## src/rtl/op_spike_dec.sv

```systemverilog
// Output-layer spike decoder: counts spikes per neuron over a W-step window,
// then scans the counts one neuron per cycle to pick the winning class.

module op_spike_cnt #(
    parameter int CW = 8
) (
    input  logic          clk,
    input  logic          rst,
    input  logic          clr,
    input  logic          inc,
    output logic [CW-1:0] cnt
);
    logic [CW-1:0] cnt_q, cnt_d;

    // Saturating counter: holds at all-ones instead of wrapping.
    always_comb begin
        cnt_d = cnt_q;
        if (clr)
            cnt_d = '0;
        else if (inc && (cnt_q != {CW{1'b1}}))
            cnt_d = cnt_q + 1'b1;
    end

    always_ff @(posedge clk) begin
        if (rst) cnt_q <= '0;
        else     cnt_q <= cnt_d;
    end

    assign cnt = cnt_q;
endmodule

module op_spike_dec #(
    parameter int N   = 10,
    parameter int W   = 24,
    parameter int CW  = 8,
    parameter int CLW = 4
) (
    input  logic            clk,
    input  logic            rst,
    input  logic            start_dec,
    input  logic [N-1:0]    spike_in,
    input  logic            spike_valid,
    output logic [CW*N-1:0] count,
    output logic [CLW-1:0]  class_out,
    output logic [CW-1:0]   max_count,
    output logic            valid_dec,
    output logic            busy
);
    localparam int STW = $clog2(W + 1);

    typedef enum logic [1:0] {IDLE, ACCUM, SCAN, DONE} state_t;

    state_t                   state_q, state_d;
    logic [STW-1:0]           step_q, step_d;
    logic [CLW-1:0]           idx_q, idx_d;
    logic [CLW-1:0]           class_q, class_d;
    logic [CW-1:0]            max_q, max_d;
    logic                     clr, inc_en;
    logic [N-1:0][CW-1:0]     cnt;
    logic [CW-1:0]            cur_cnt;

    for (genvar i = 0; i < N; i++) begin : g_lane
        op_spike_cnt #(.CW(CW)) u_cnt (
            .clk (clk),
            .rst (rst),
            .clr (clr),
            .inc (inc_en & spike_in[i]),
            .cnt (cnt[i])
        );
    end

    // Mux out the count under examination; indices >= N never occur in SCAN.
    always_comb begin
        cur_cnt = '0;
        for (int i = 0; i < N; i++)
            if (idx_q == CLW'(i)) cur_cnt = cnt[i];
    end

    always_comb begin
        state_d = state_q;
        step_d  = step_q;
        idx_d   = idx_q;
        class_d = class_q;
        max_d   = max_q;
        clr     = 1'b0;
        inc_en  = 1'b0;
        case (state_q)
            IDLE: begin
                if (start_dec) begin
                    clr     = 1'b1;
                    step_d  = '0;
                    class_d = '0;
                    max_d   = '0;
                    state_d = ACCUM;
                end
            end
            ACCUM: begin
                if (spike_valid) begin
                    inc_en = 1'b1;
                    step_d = step_q + 1'b1;
                    if (step_q == STW'(W - 1)) begin
                        idx_d   = '0;
                        class_d = '0;
                        max_d   = '0;
                        state_d = SCAN;
                    end
                end
            end
            SCAN: begin
                // Strict compare keeps the lowest index on ties.
                if (cur_cnt > max_q) begin
                    class_d = idx_q;
                    max_d   = cur_cnt;
                end
                idx_d = idx_q + 1'b1;
                if (idx_q == CLW'(N - 1))
                    state_d = DONE;
            end
            DONE:    state_d = IDLE;
            default: state_d = IDLE;
        endcase
    end

    always_ff @(posedge clk) begin
        if (rst) begin
            state_q <= IDLE;
            step_q  <= '0;
            idx_q   <= '0;
            class_q <= '0;
            max_q   <= '0;
        end else begin
            state_q <= state_d;
            step_q  <= step_d;
            idx_q   <= idx_d;
            class_q <= class_d;
            max_q   <= max_d;
        end
    end

    assign count     = cnt;
    assign class_out = class_q;
    assign max_count = max_q;
    assign valid_dec = (state_q == DONE);
    assign busy      = (state_q != IDLE);
endmodule

```

## config.mk

```make
export PLATFORM = ihp-sg13g2
export DESIGN_NAME = op_spike_dec
export DESIGN_NICKNAME = d
export VERILOG_FILES = /design/src/rtl/op_spike_dec.sv
export SDC_FILE = /design/constraint.sdc
export NUM_CORES = 1
export LEC_CHECK = 0
export ABC_AREA = 0
export BUFFER_PORTS_ARGS = -buffer_cell sg13g2_buf_2
export CORE_MARGIN = 18
export CORE_UTILIZATION = 58
export DETAILED_ROUTE_END_ITERATION = 12
export HOLD_SLACK_MARGIN = 0.02
export PLACE_DENSITY = 0.83
export SETUP_SLACK_MARGIN = 0.3
export SYNTH_ARGS = -nofsm -noshare
export SYNTH_HDL_FRONTEND = slang
export SYNTH_SLANG_ARGS = --single-unit
```

## constraint.sdc

```tcl
create_clock -name clk -period 2 [get_ports clk]
set_clock_uncertainty 0.1 [all_clocks]
set_input_delay 0 -clock clk [delete_from_list [all_inputs] [get_ports clk]]
set_output_delay 0 -clock clk [all_outputs]
set_load 0.01 [all_outputs]
```

==> results of run 1 <==
-- metrics by stage --
step	setup TNS, ns	setup WS (ns)	hold slack (ns)	util (%)
after global placement	0	0.0636	0.142	68.7
after floorplan	0	0.207	0.0728	-
after detailed placement	-0.143	-0.0239	0.141	68.7
after CTS	0	0.101	0.0240	73.6
final	0	0.00756	0.0671	75.1
after global routing	-0.717	-0.0891	0.0655	75.1
-- path summary, 6_finish.rpt --
kind / end / slack, ns / cells after the start
worst max-delay path: max_count[4] / 0.008 / 18
worst min-delay path: state_q[1] / 0.07 / 6
worst min register to register: g_lane[5].u_cnt.cnt[7] / 0.22 / 2
worst max register to register: max_count[4] / 0.008 / 18
-- worst max-delay path: cells and delay by family (launching register included) --
family / cells / cell delay, ns
flops: 1 / 0.22
buf+inv: 12 / 0.88
simple gates: 3 / 0.26
mux: 1 / 0.11
compound gates: 2 / 0.29
-- sequential cells by signal (all words and copies together), names as in the netlist --
| register | count |
|---|---|
| state_q | 2 |
| max_count | 8 |
| idx_q | 4 |
| class_out | 4 |
| g_lane.u_cnt.cnt | 80 |
| step_q | 5 |
-- cell type report --
type	count	area share, %
Tie cell	103	5.31
Timing Repair Buffer	220	15.5
Sequential cell	103	35.9
Clock buffer	17	2.78
Inverter	21	0.851
Multi-Input combinational cell	528	39.3
Clock inverter	9	0.348
-- power by group through the flow --
stage / Clock (uW) / Combinational [uW] / Sequential (uW)
3_5_place_dp: 0 / 117 / 2830
2_1_floorplan: 0 / 72.8 / 2830
3_3_place_gp: 0 / 114 / 2830
5_1_grt: 1220 / 156 / 2800
4_1_cts: 1140 / 132 / 2800
6_report: 1120 / 141 / 2800
-- per-layer routing --
metal / up-vias / global-route usage, % / routed length (microns)
Metal3: 237 / 15.0 / 9940
Metal2: 2600 / 29.1 / 13000
Metal4: 4 / 0.402 / 1470
Metal1: 2928 / - / -
Metal5: - / 0 / 42
-- cells by family (layout without fill, tap and decap cells) --
kind of cell              after synthesis  count (layout)  share of synthesized area, %
AOI/OAI and AO/OA                      67              67                          6.15
xor gates and xnor gates               73              73                          9.56
buffers and inverters                  57             267                          5.12
DFF                                   103             103                          45.5
muxes                                  31              31                          5.25
other                                   1             103                        0.0654
and+or+nand+nor                       357             357                          28.4
-- placed cells by master (no fill, tap or decap), types with 3 or more instances in the layout --
master,netlist,final
nand3b_1,5,5
nand2_1,33,33
tiehi,1,103
and3_1,15,15
nor3_1,16,15
dfrbpq_2,0,4
a21o_1,3,3
a21oi_1,31,28
and2_1,20,18
a221oi_1,6,6
mux2_1,30,30
buf_4,6,3
nor2b_2,3,6
nor3_2,3,4
inv_1,19,27
inv_2,2,3
nor2_1,116,113
dlygate4sd3_1,0,12
buf_2,2,118
xnor2_1,29,29
xor2_1,44,44
a21oi_2,1,4
a22oi_1,14,14
o21ai_1,12,12
dfrbpq_1,103,99
nor2b_1,34,31
buf_1,22,73
nor2_2,1,4
buf_8,4,31
nand4_1,5,5
and3_2,9,9
nand3_1,87,87
-- timing repair --
| action | CTS | global route |
|---|---|---|
| endpoints found under the hold margin | 88 | 0 |
| pin swaps | 13 | 16 |
| gates resized for setup | 27 | 16 |
| hold buffers | 12 | 0 |
| setup buffers | 22 | 20 |
| setup endpoints to repair | 28 | 30 |
==> impl_metrics.yaml, run 1 <==
status:
  status: "complete, but fails checks"
  violations: "max-fanout violations"
min_path:
  hp-start: "spike_valid"
  hold_path_class: "in -> reg"
clock_network:
  clock_path_buffers: 2
  clk_latency_ns: 0.35
  cts_root_buf: "buf_4"
  cts_tree: "built"
  cts_buffers: 17
  clk_pin_slew_ns: 0.04
  cts.sinks: 103
  h-tree-depth: 4
critical_path:
  critPathArrivalTime_ns: 2.12
  worstSetupPathType: "reg -> reg"
  end_kind: "flop"
  slowest_delay_ns: 0.22
  r2r-start: "idx_q[2]"
  cpMaxStageDelayCell: "dfrbpq_2"
  path_max_fanout: 8
  start_kind: "flop"
  cp_common_cell: "buf_1"
  crit_required_ns: 2.13
  critPathLaunch: "idx_q[2]"
  crit_chain: "buf_8, nor2b_2, a22oi_1, nand3_1, a221oi_1, buf_1, buf_1, buf_1, buf_1, buf_1, buf_1, buf_1, buf_1, buf_1, buf_1, buf_1, nor2_1, mux2_1"
die:
  die-width_microns: 174
  coreArea_sq_mm: 0.0187
  num_tap_cells: 0
  rows: 36
  num_io_pins: 108
  dieArea_sq_mm: 0.0304
  die_h_microns: 174
  initial_core_util_pct: 59.2
global_routing:
  grt_pass1_wl_mm: 37.5
  grt_max_degree: 17
  grt_overflow_total: 0
  antenna_found_initial: 0
  grt_use_total_pct: 10.7
  grt_pass1_vias: 5557
synthesis:
  synth_cells: 689
  ys.flop_type: "dfrbpq_1"
  netlist_top_cells_area: "dfrbpq_1, nor2_1, nand3_1"
  synth_cell_types: 37
  ys_warn_count: 1
  ys_seq_area_share_pct: 45.5
  synth_top_area_cell: "dfrbpq_1"
  synthTopCellsByCount: "nor2_1, dfrbpq_1, nand3_1"
  syn_area_per_cell_sq_um: 16.1
  synth.most_common_cell: "nor2_1"
  yosys.area.top_type_share_pct: 45.5
  ys_seq_elements: 103
  syn_area_sq_mm: 0.0111
run:
  max_cap_viol_count: 0
pwr:
  switching_share_pct: 14.7
  pwr-share-clk_pct: 27.6
  leakage_uw: 0.383
  seqPwrFrac_pct: 68.9
  ir_drop_mv: 6.02
  powerDensity_mw_per_mm2: 289
  power_frac_comb_pct: 3.5
  p_switching_uw: 595
  power.total_uw: 4060
  internal_power_uw: 3470
routing:
  first_iter_violations: 478
  drtAntennaViolNets: 0
  drt-total-wl_mm: 24.5
  dr_total_vias: 5769
  firstDrtPassIters: 4
  detail_route.wl_per_cell_microns: 24.5
  post_drt_via_cell_ratio: 5.76
  drc: 0
sta:
  fin_crit_sh_pct: 99.6
  slew_headroom_pct: 87.2
  grt_setup_unrepaired: "yes"
  tightest_slew_ns: 0.322
  setup_viol: 0
  max_freq_mhz: 502
  drv_slew: 0
  finalCriticalPeriod_ns: 1.99
  drv_fanout: 1
  hold_viol: 0
finish:
  sequential_cell_area_sq_mm: 0.00505
  antenna_cells: 0
  design_area_sq_mm: 0.0141
  area_delta_synth_final_pct: 26.9
  fillerInstances: 805
  fin_cells: 1001
  drive_above_1_share_pct: 19.1
  multiInputGateArea_sq_mm: 0.00553
  final_nets: 1008
placed_design:
  gp_congestion: 0.574
  placedCellCount: 921
  place_area_sq_mm: 0.0129
  port_buffers: 107
  hpwl_mm: 18.6
Power figures use the tool's default switching activity.
==> run 2: changes to the inputs <==
- PLACE_DENSITY: 0.83 -> 0.8
- REMOVE_ABC_BUFFERS: default -> 1
==> impl_metrics.yaml, run 2 (same netlist as run 1, synthesis figures left out) <==
pwr:
  power_frac_comb_pct: 3.5
  power.total_uw: 4080
  powerDensity_mw_per_mm2: 291
  seqPwrFrac_pct: 68.6
  internal_power_uw: 3470
  leakage_uw: 0.380
  p_switching_uw: 617
  ir_drop_mv: 4.67
  switching_share_pct: 15.1
  pwr-share-clk_pct: 28.0
routing:
  detail_route.wl_per_cell_microns: 25.5
  post_drt_via_cell_ratio: 5.88
  route.metal3.wl_mm: 10.3
  drt-total-wl_mm: 25.3
  metal4_wirelength_mm: 1.84
  first_iter_violations: 438
  drc: 0
  drtAntennaViolNets: 0
  dr_total_vias: 5859
  wl_metal2_mm: 13.1
  firstDrtPassIters: 5
finish:
  area_delta_synth_final_pct: 26.4
  final_nets: 1003
  layout_commonest_cell: "buf_2"
  drive_above_1_share_pct: 18.2
  fillerInstances: 832
  multiInputGateArea_sq_mm: 0.00552
  largest_register_ffs: 80
  sequential_cell_area_sq_mm: 0.00505
  antenna_cells: 0
  fin_cells: 996
  final_cell_mix: "buf_2, nor2_1, tiehi"
  design_area_sq_mm: 0.0140
critical_path:
  r2r_slack_ns: -0.07
  crit_required_ns: 2.13
  r2r_cells: 18
  critPathArrivalTime_ns: 2.20
  end_kind: "flop"
  path_max_fanout: 5
  r2r-start: "idx_q[0]"
  worstSetupPathType: "reg -> reg"
  worst_r2r_endpoint: "max_count[4]"
  start_kind: "flop"
sta:
  slew_headroom_pct: 85.3
  setup_ws_ns: -0.0709
  fin_crit_sh_pct: 104
  grt_setup_unrepaired: "yes"
  hold_viol: 0
  drv_slew: 0
  drv_fanout: 1
  max_freq_mhz: 483
  finalCriticalPeriod_ns: 2.07
  setup_viol: 8
  hold_slack_ns: 0.203
  tightest_slew_ns: 0.368
die:
  die_h_microns: 174
  num_tap_cells: 0
  initial_core_util_pct: 59.2
  num_io_pins: 108
  die-width_microns: 174
  dieArea_sq_mm: 0.0304
  rows: 36
  coreArea_sq_mm: 0.0187
placed_design:
  port_buffers: 107
  hpwl_mm: 19.3
  placedCellCount: 925
  gp_congestion: 0.552
  place_area_sq_mm: 0.0129
global_routing:
  antenna_found_initial: 0
  grt_use_total_pct: 11.1
  grt_pass1_vias: 5756
  grt_max_degree: 17
  grt_pass1_wl_mm: 39.1
  grt_overflow_total: 0
clock_network:
  h-tree-depth: 4
  cts_buffers: 17
  cts_root_buf: "buf_4"
  clock_path_buffers: 2
  clk_pin_slew_ns: 0.04
  clk_latency_ns: 0.35
  cts_tree: "built"
  cts.sinks: 103
status:
  violations: "max-fanout violations, negative setup slack"
  status: "complete, but fails checks"
min_path:
  holdPathEnd: "step_q[4]"
  holdPathStages: 2
  hold_path_class: "reg -> reg"
  hp-start: "step_q[4]"
run:
  max_cap_viol_count: 0
run 2: cell types whose count changed in the layout (fill, tap and decap cells not counted), sizes merged:
| cell | change |
|---|---|
| buf | -10 |
| dlygate4sd3 | +5 |
run 2: worst max-delay path: stages (launching register included):
cell and delay [ns]:
dfrbpq_2 0.27, buf_8 0.11, nor2b_1 0.03, a22oi_1 0.16, nand3_1 0.13, a221oi_1 0.18
buf_1 0.11, buf_1 0.07, buf_1 0.07, buf_1 0.07, buf_1 0.07, buf_1 0.08
buf_1 0.08, buf_1 0.07, buf_1 0.07, buf_1 0.07, buf_1 0.08, nor2_1 0.04
mux2_1 0.11
run 2: repair_timing:
item / in CTS / in global routing
resized for setup: 23 / 11
hold buffers: 17 / 0
setup buffers: 22 / 6
pin swaps: 14 / 11
endpoints found under the hold margin: 87 / 0
endpoints found under the setup margin: 12 / 29
run 2: how the worst max path moves through the flow:
stage / from / end / slack [ns] / depth (start not counted)
6_report: idx_q[0] / max_count[4] / -0.07 / 18
5_1_grt: idx_q[0] / max_count[4] / -0.14 / 18
4_1_cts: idx_q[1] / max_count[4] / 0.09 / 19
3_5_place_dp: idx_q[0] / max_count[1] / -0.08 / 11
3_3_place_gp: idx_q[0] / max_count[1] / -0.02 / 11
2_1_floorplan: idx_q[2] / class_out[3] / -0.12 / 9
run 2: power groups by stage:
stage               sequential (uW)  clock [uW]  combinational [uW]
finish                         2800        1140                 142
global route                   2800        1240                 157
CTS                            2800        1160                 136
detailed placement             2830           0                 114
global placement               2830           0                 112
floorplan                      2830           0                62.1
run 2: routing by layer:
| layer | global-route usage (%) | vias up | part of all wire (%) |
|---|---|---|---|
| Metal5 | 0 | - | 0.095 |
| Metal4 | 0.938 | 6 | 7.3 |
| Metal3 | 16.2 | 286 | 41 |
| Metal2 | 29.1 | 2643 | 52 |
| Metal1 | - | 2924 | - |
run 2: cell type report:
cell class                 instances  area share (%)
sequential                       103            36.0
inverter                          21           0.867
multi-input combinational        528            39.3
clock buffer                      17            2.80
clock inverter                     9           0.349
timing repair buffer             215            15.3
tie                              103            5.33
run 2: metrics by stage:
stage | setup slack (ns) | setup TNS (ns) | util [%]
detailed placement | -0.0799 | -0.575 | 68.8
global placement | -0.0197 | -0.0588 | 68.8
global route | -0.138 | -1.38 | 74.8
CTS | 0.0898 | 0 | 74.1
finish | -0.0709 | -0.0916 | 74.8
floorplan | -0.125 | -1.50 | -
==> run 3: changes to the inputs <==
- CORE_UTILIZATION: 58 -> 59
- SYNTH_HIERARCHICAL: default -> 1
==> impl_metrics.yaml, run 3 <==
status:
  status: "complete, but fails checks"
  violations: "max-fanout violations"
routing:
  metal4_wirelength_mm: 2.09
  drt-total-wl_mm: 28.3
  wl_metal2_mm: 14.3
  route.metal3.wl_mm: 11.9
  first_iter_violations: 576
  dr_total_vias: 6945
  post_drt_via_cell_ratio: 6.37
  firstDrtPassIters: 5
  detail_route.wl_per_cell_microns: 26.0
  drc: 0
  drtAntennaViolNets: 0
clock_network:
  clock_path_buffers: 2
  cts_buffers: 17
  cts.sinks: 103
  clk_latency_ns: 0.30
  h-tree-depth: 4
  clk_pin_slew_ns: 0.03
  cts_root_buf: "buf_8"
  cts_tree: "built"
finish:
  final_nets: 1098
  area_delta_synth_final_pct: 25.7
  fin_cells: 1091
  antenna_cells: 0
  final_cell_mix: "buf_2, tiehi, dfrbpq_1"
  largest_register_ffs: 80
  drive_above_1_share_pct: 17.5
  layout_commonest_cell: "buf_2"
die:
  die_h_microns: 180
  num_tap_cells: 0
  rows: 37
  coreArea_sq_mm: 0.0200
  die-width_microns: 180
  initial_core_util_pct: 60.9
  num_io_pins: 108
  dieArea_sq_mm: 0.0323
critical_path:
  start_kind: "flop"
  cp_common_cell: "buf_8"
  worstSetupPathType: "reg -> reg"
  end_kind: "flop"
  cpMaxStageDelayCell: "dfrbpq_2"
  critPathArrivalTime_ns: 2.04
  slowest_delay_ns: 0.21
  crit_required_ns: 2.08
  path_max_fanout: 7
  crit_chain: "buf_8, mux4_1, inv_2, a221oi_1, buf_2, a21oi_2, buf_1, xnor2_1, or4_1, o21ai_1, a21o_2, buf_8, mux2_1"
sta:
  drv_slew: 0
  grt_setup_unrepaired: "yes"
  finalCriticalPeriod_ns: 1.96
  tightest_slew_ns: 0.346
  slew_headroom_pct: 86.2
  hold_viol: 0
  max_freq_mhz: 510
  drv_fanout: 1
  setup_viol: 0
  fin_crit_sh_pct: 98.1
synthesis:
  ys_seq_elements: 103
  synth_cell_types: 37
  ys_seq_area_share_pct: 41.4
  synth_top_area_cell: "dfrbpq_1"
  synth_cells: 785
  synth.most_common_cell: "dfrbpq_1"
  synthTopCellsByCount: "dfrbpq_1, a21oi_1, nor3_1"
  yosys.area.top_type_share_pct: 41.4
  syn_area_sq_mm: 0.0122
  netlist_top_cells_area: "dfrbpq_1, a21oi_1, nor3_1"
  ys_warn_count: 13
  ys.flop_type: "dfrbpq_1"
  syn_area_per_cell_sq_um: 15.5
placed_design:
  port_buffers: 107
  placedCellCount: 1023
  gp_congestion: 0.554
  hpwl_mm: 21.6
global_routing:
  grt_overflow_total: 0
  grt_pass1_vias: 6595
  grt_max_degree: 17
  grt_use_total_pct: 11.8
  antenna_found_initial: 0
  grt_pass1_wl_mm: 44.1
min_path:
  hold_path_class: "reg -> reg"
run:
  max_cap_viol_count: 0
pwr:
  leakage_uw: 0.396
  powerDensity_mw_per_mm2: 314
  ir_drop_mv: 4.52
  power.total_uw: 4800
## run 3: changes by cell type after synthesis, sizes merged, moves of 12 or more
| cell | delta |
|---|---|
| nand3 | -31 |
| and3 | +20 |
| a21oi | +64 |
| nor2b | -12 |
| nor2 | -62 |
| and2 | +23 |
| xor2 | -40 |
| nor3 | +53 |
| or2 | +16 |
| o21ai | +26 |
| and4 | +29 |
| xnor2 | -23 |
## run 3: timing repair
| action | 4_1_cts | 5_1_grt |
|---|---|---|
| cloned | 0 | 0 |
| setup buffers | 18 | 11 |
| pin swaps | 14 | 11 |
| gates resized for setup | 43 | 9 |
| hold buffers | 13 | 0 |
| hold endpoints to repair | 44 | 0 |
| endpoints found under the setup margin | 41 | 62 |
## run 3: logic make-up after synthesis
kind of cell	count (synthesis)	synth area share, %
xor+xnor	10	1.19
other cells	11	0.656
mux	28	4.34
compound gates	157	12.7
simple gates	411	32.9
buf+inv	65	6.72
flops	103	41.4
## run 3: through the flow
stage | instance area [sq um] | utilization, % | hold slack (ns) | TNS, ns | setup WS (ns)
after CTS | 15200 | 75.9 | 0.225 | 0 | 0.112
after floorplan | 12100 | - | -0.0473 | -2.61 | -0.218
final | 15300 | 76.5 | 0.231 | 0 | 0.0374
after detailed placement | 13800 | 69.0 | 0.147 | -0.362 | -0.0498
after global routing | 15300 | 76.5 | 0.233 | -0.497 | -0.0507
after global placement | 13800 | 69.0 | 0.144 | 0 | 0.0414
## run 3: final timing paths
path                                start           end  slack [ns]  depth (start not counted)
worst max register to register   idx_q[1]  class_out[3]        0.04                         13
worst max-delay path             idx_q[1]  class_out[3]        0.04                         13
worst min register to register  step_q[4]     step_q[4]        0.23                          2
worst min-delay path            step_q[4]     step_q[4]        0.23                          2
## run 3: power breakdown
group          switching, uW  internal, uW  total (uW)
logic                   96.0          67.7         164
clock network            621          1210        1830
registers               7.70          2800        2810
total                    725          4080        4800
## run 3: cell type report
type / instances / area [sq um]
timing repair buffer: 231 / 2280
multi-input combinational: 606 / 6300
fill: 872 / 4700
tie: 103 / 748
inverter: 22 / 123
sequential: 103 / 5050
clock inverter: 9 / 49.0
clock buffer: 17 / 749
## run 3: worst max-delay path: cells and delay by family, from the launching register on
family | cells | cell delay [ns]
AOI/OAI and AO/OA | 4 | 0.42
xor gates and xnor gates | 1 | 0.12
muxes | 2 | 0.36
and+or+nand+nor | 1 | 0.18
buffers and inverters | 5 | 0.45
DFF | 1 | 0.21
## run 3: per-layer routing
| metal | vias up | GRT usage [%] | share of wire, % |
|---|---|---|---|
| Metal1 | 3401 | - | - |
| Metal2 | 3183 | 30.2 | 50 |
| Metal3 | 359 | 17.7 | 42 |
| Metal4 | 2 | 0.713 | 7.4 |
| Metal5 | - | 0 | 0.0035 |
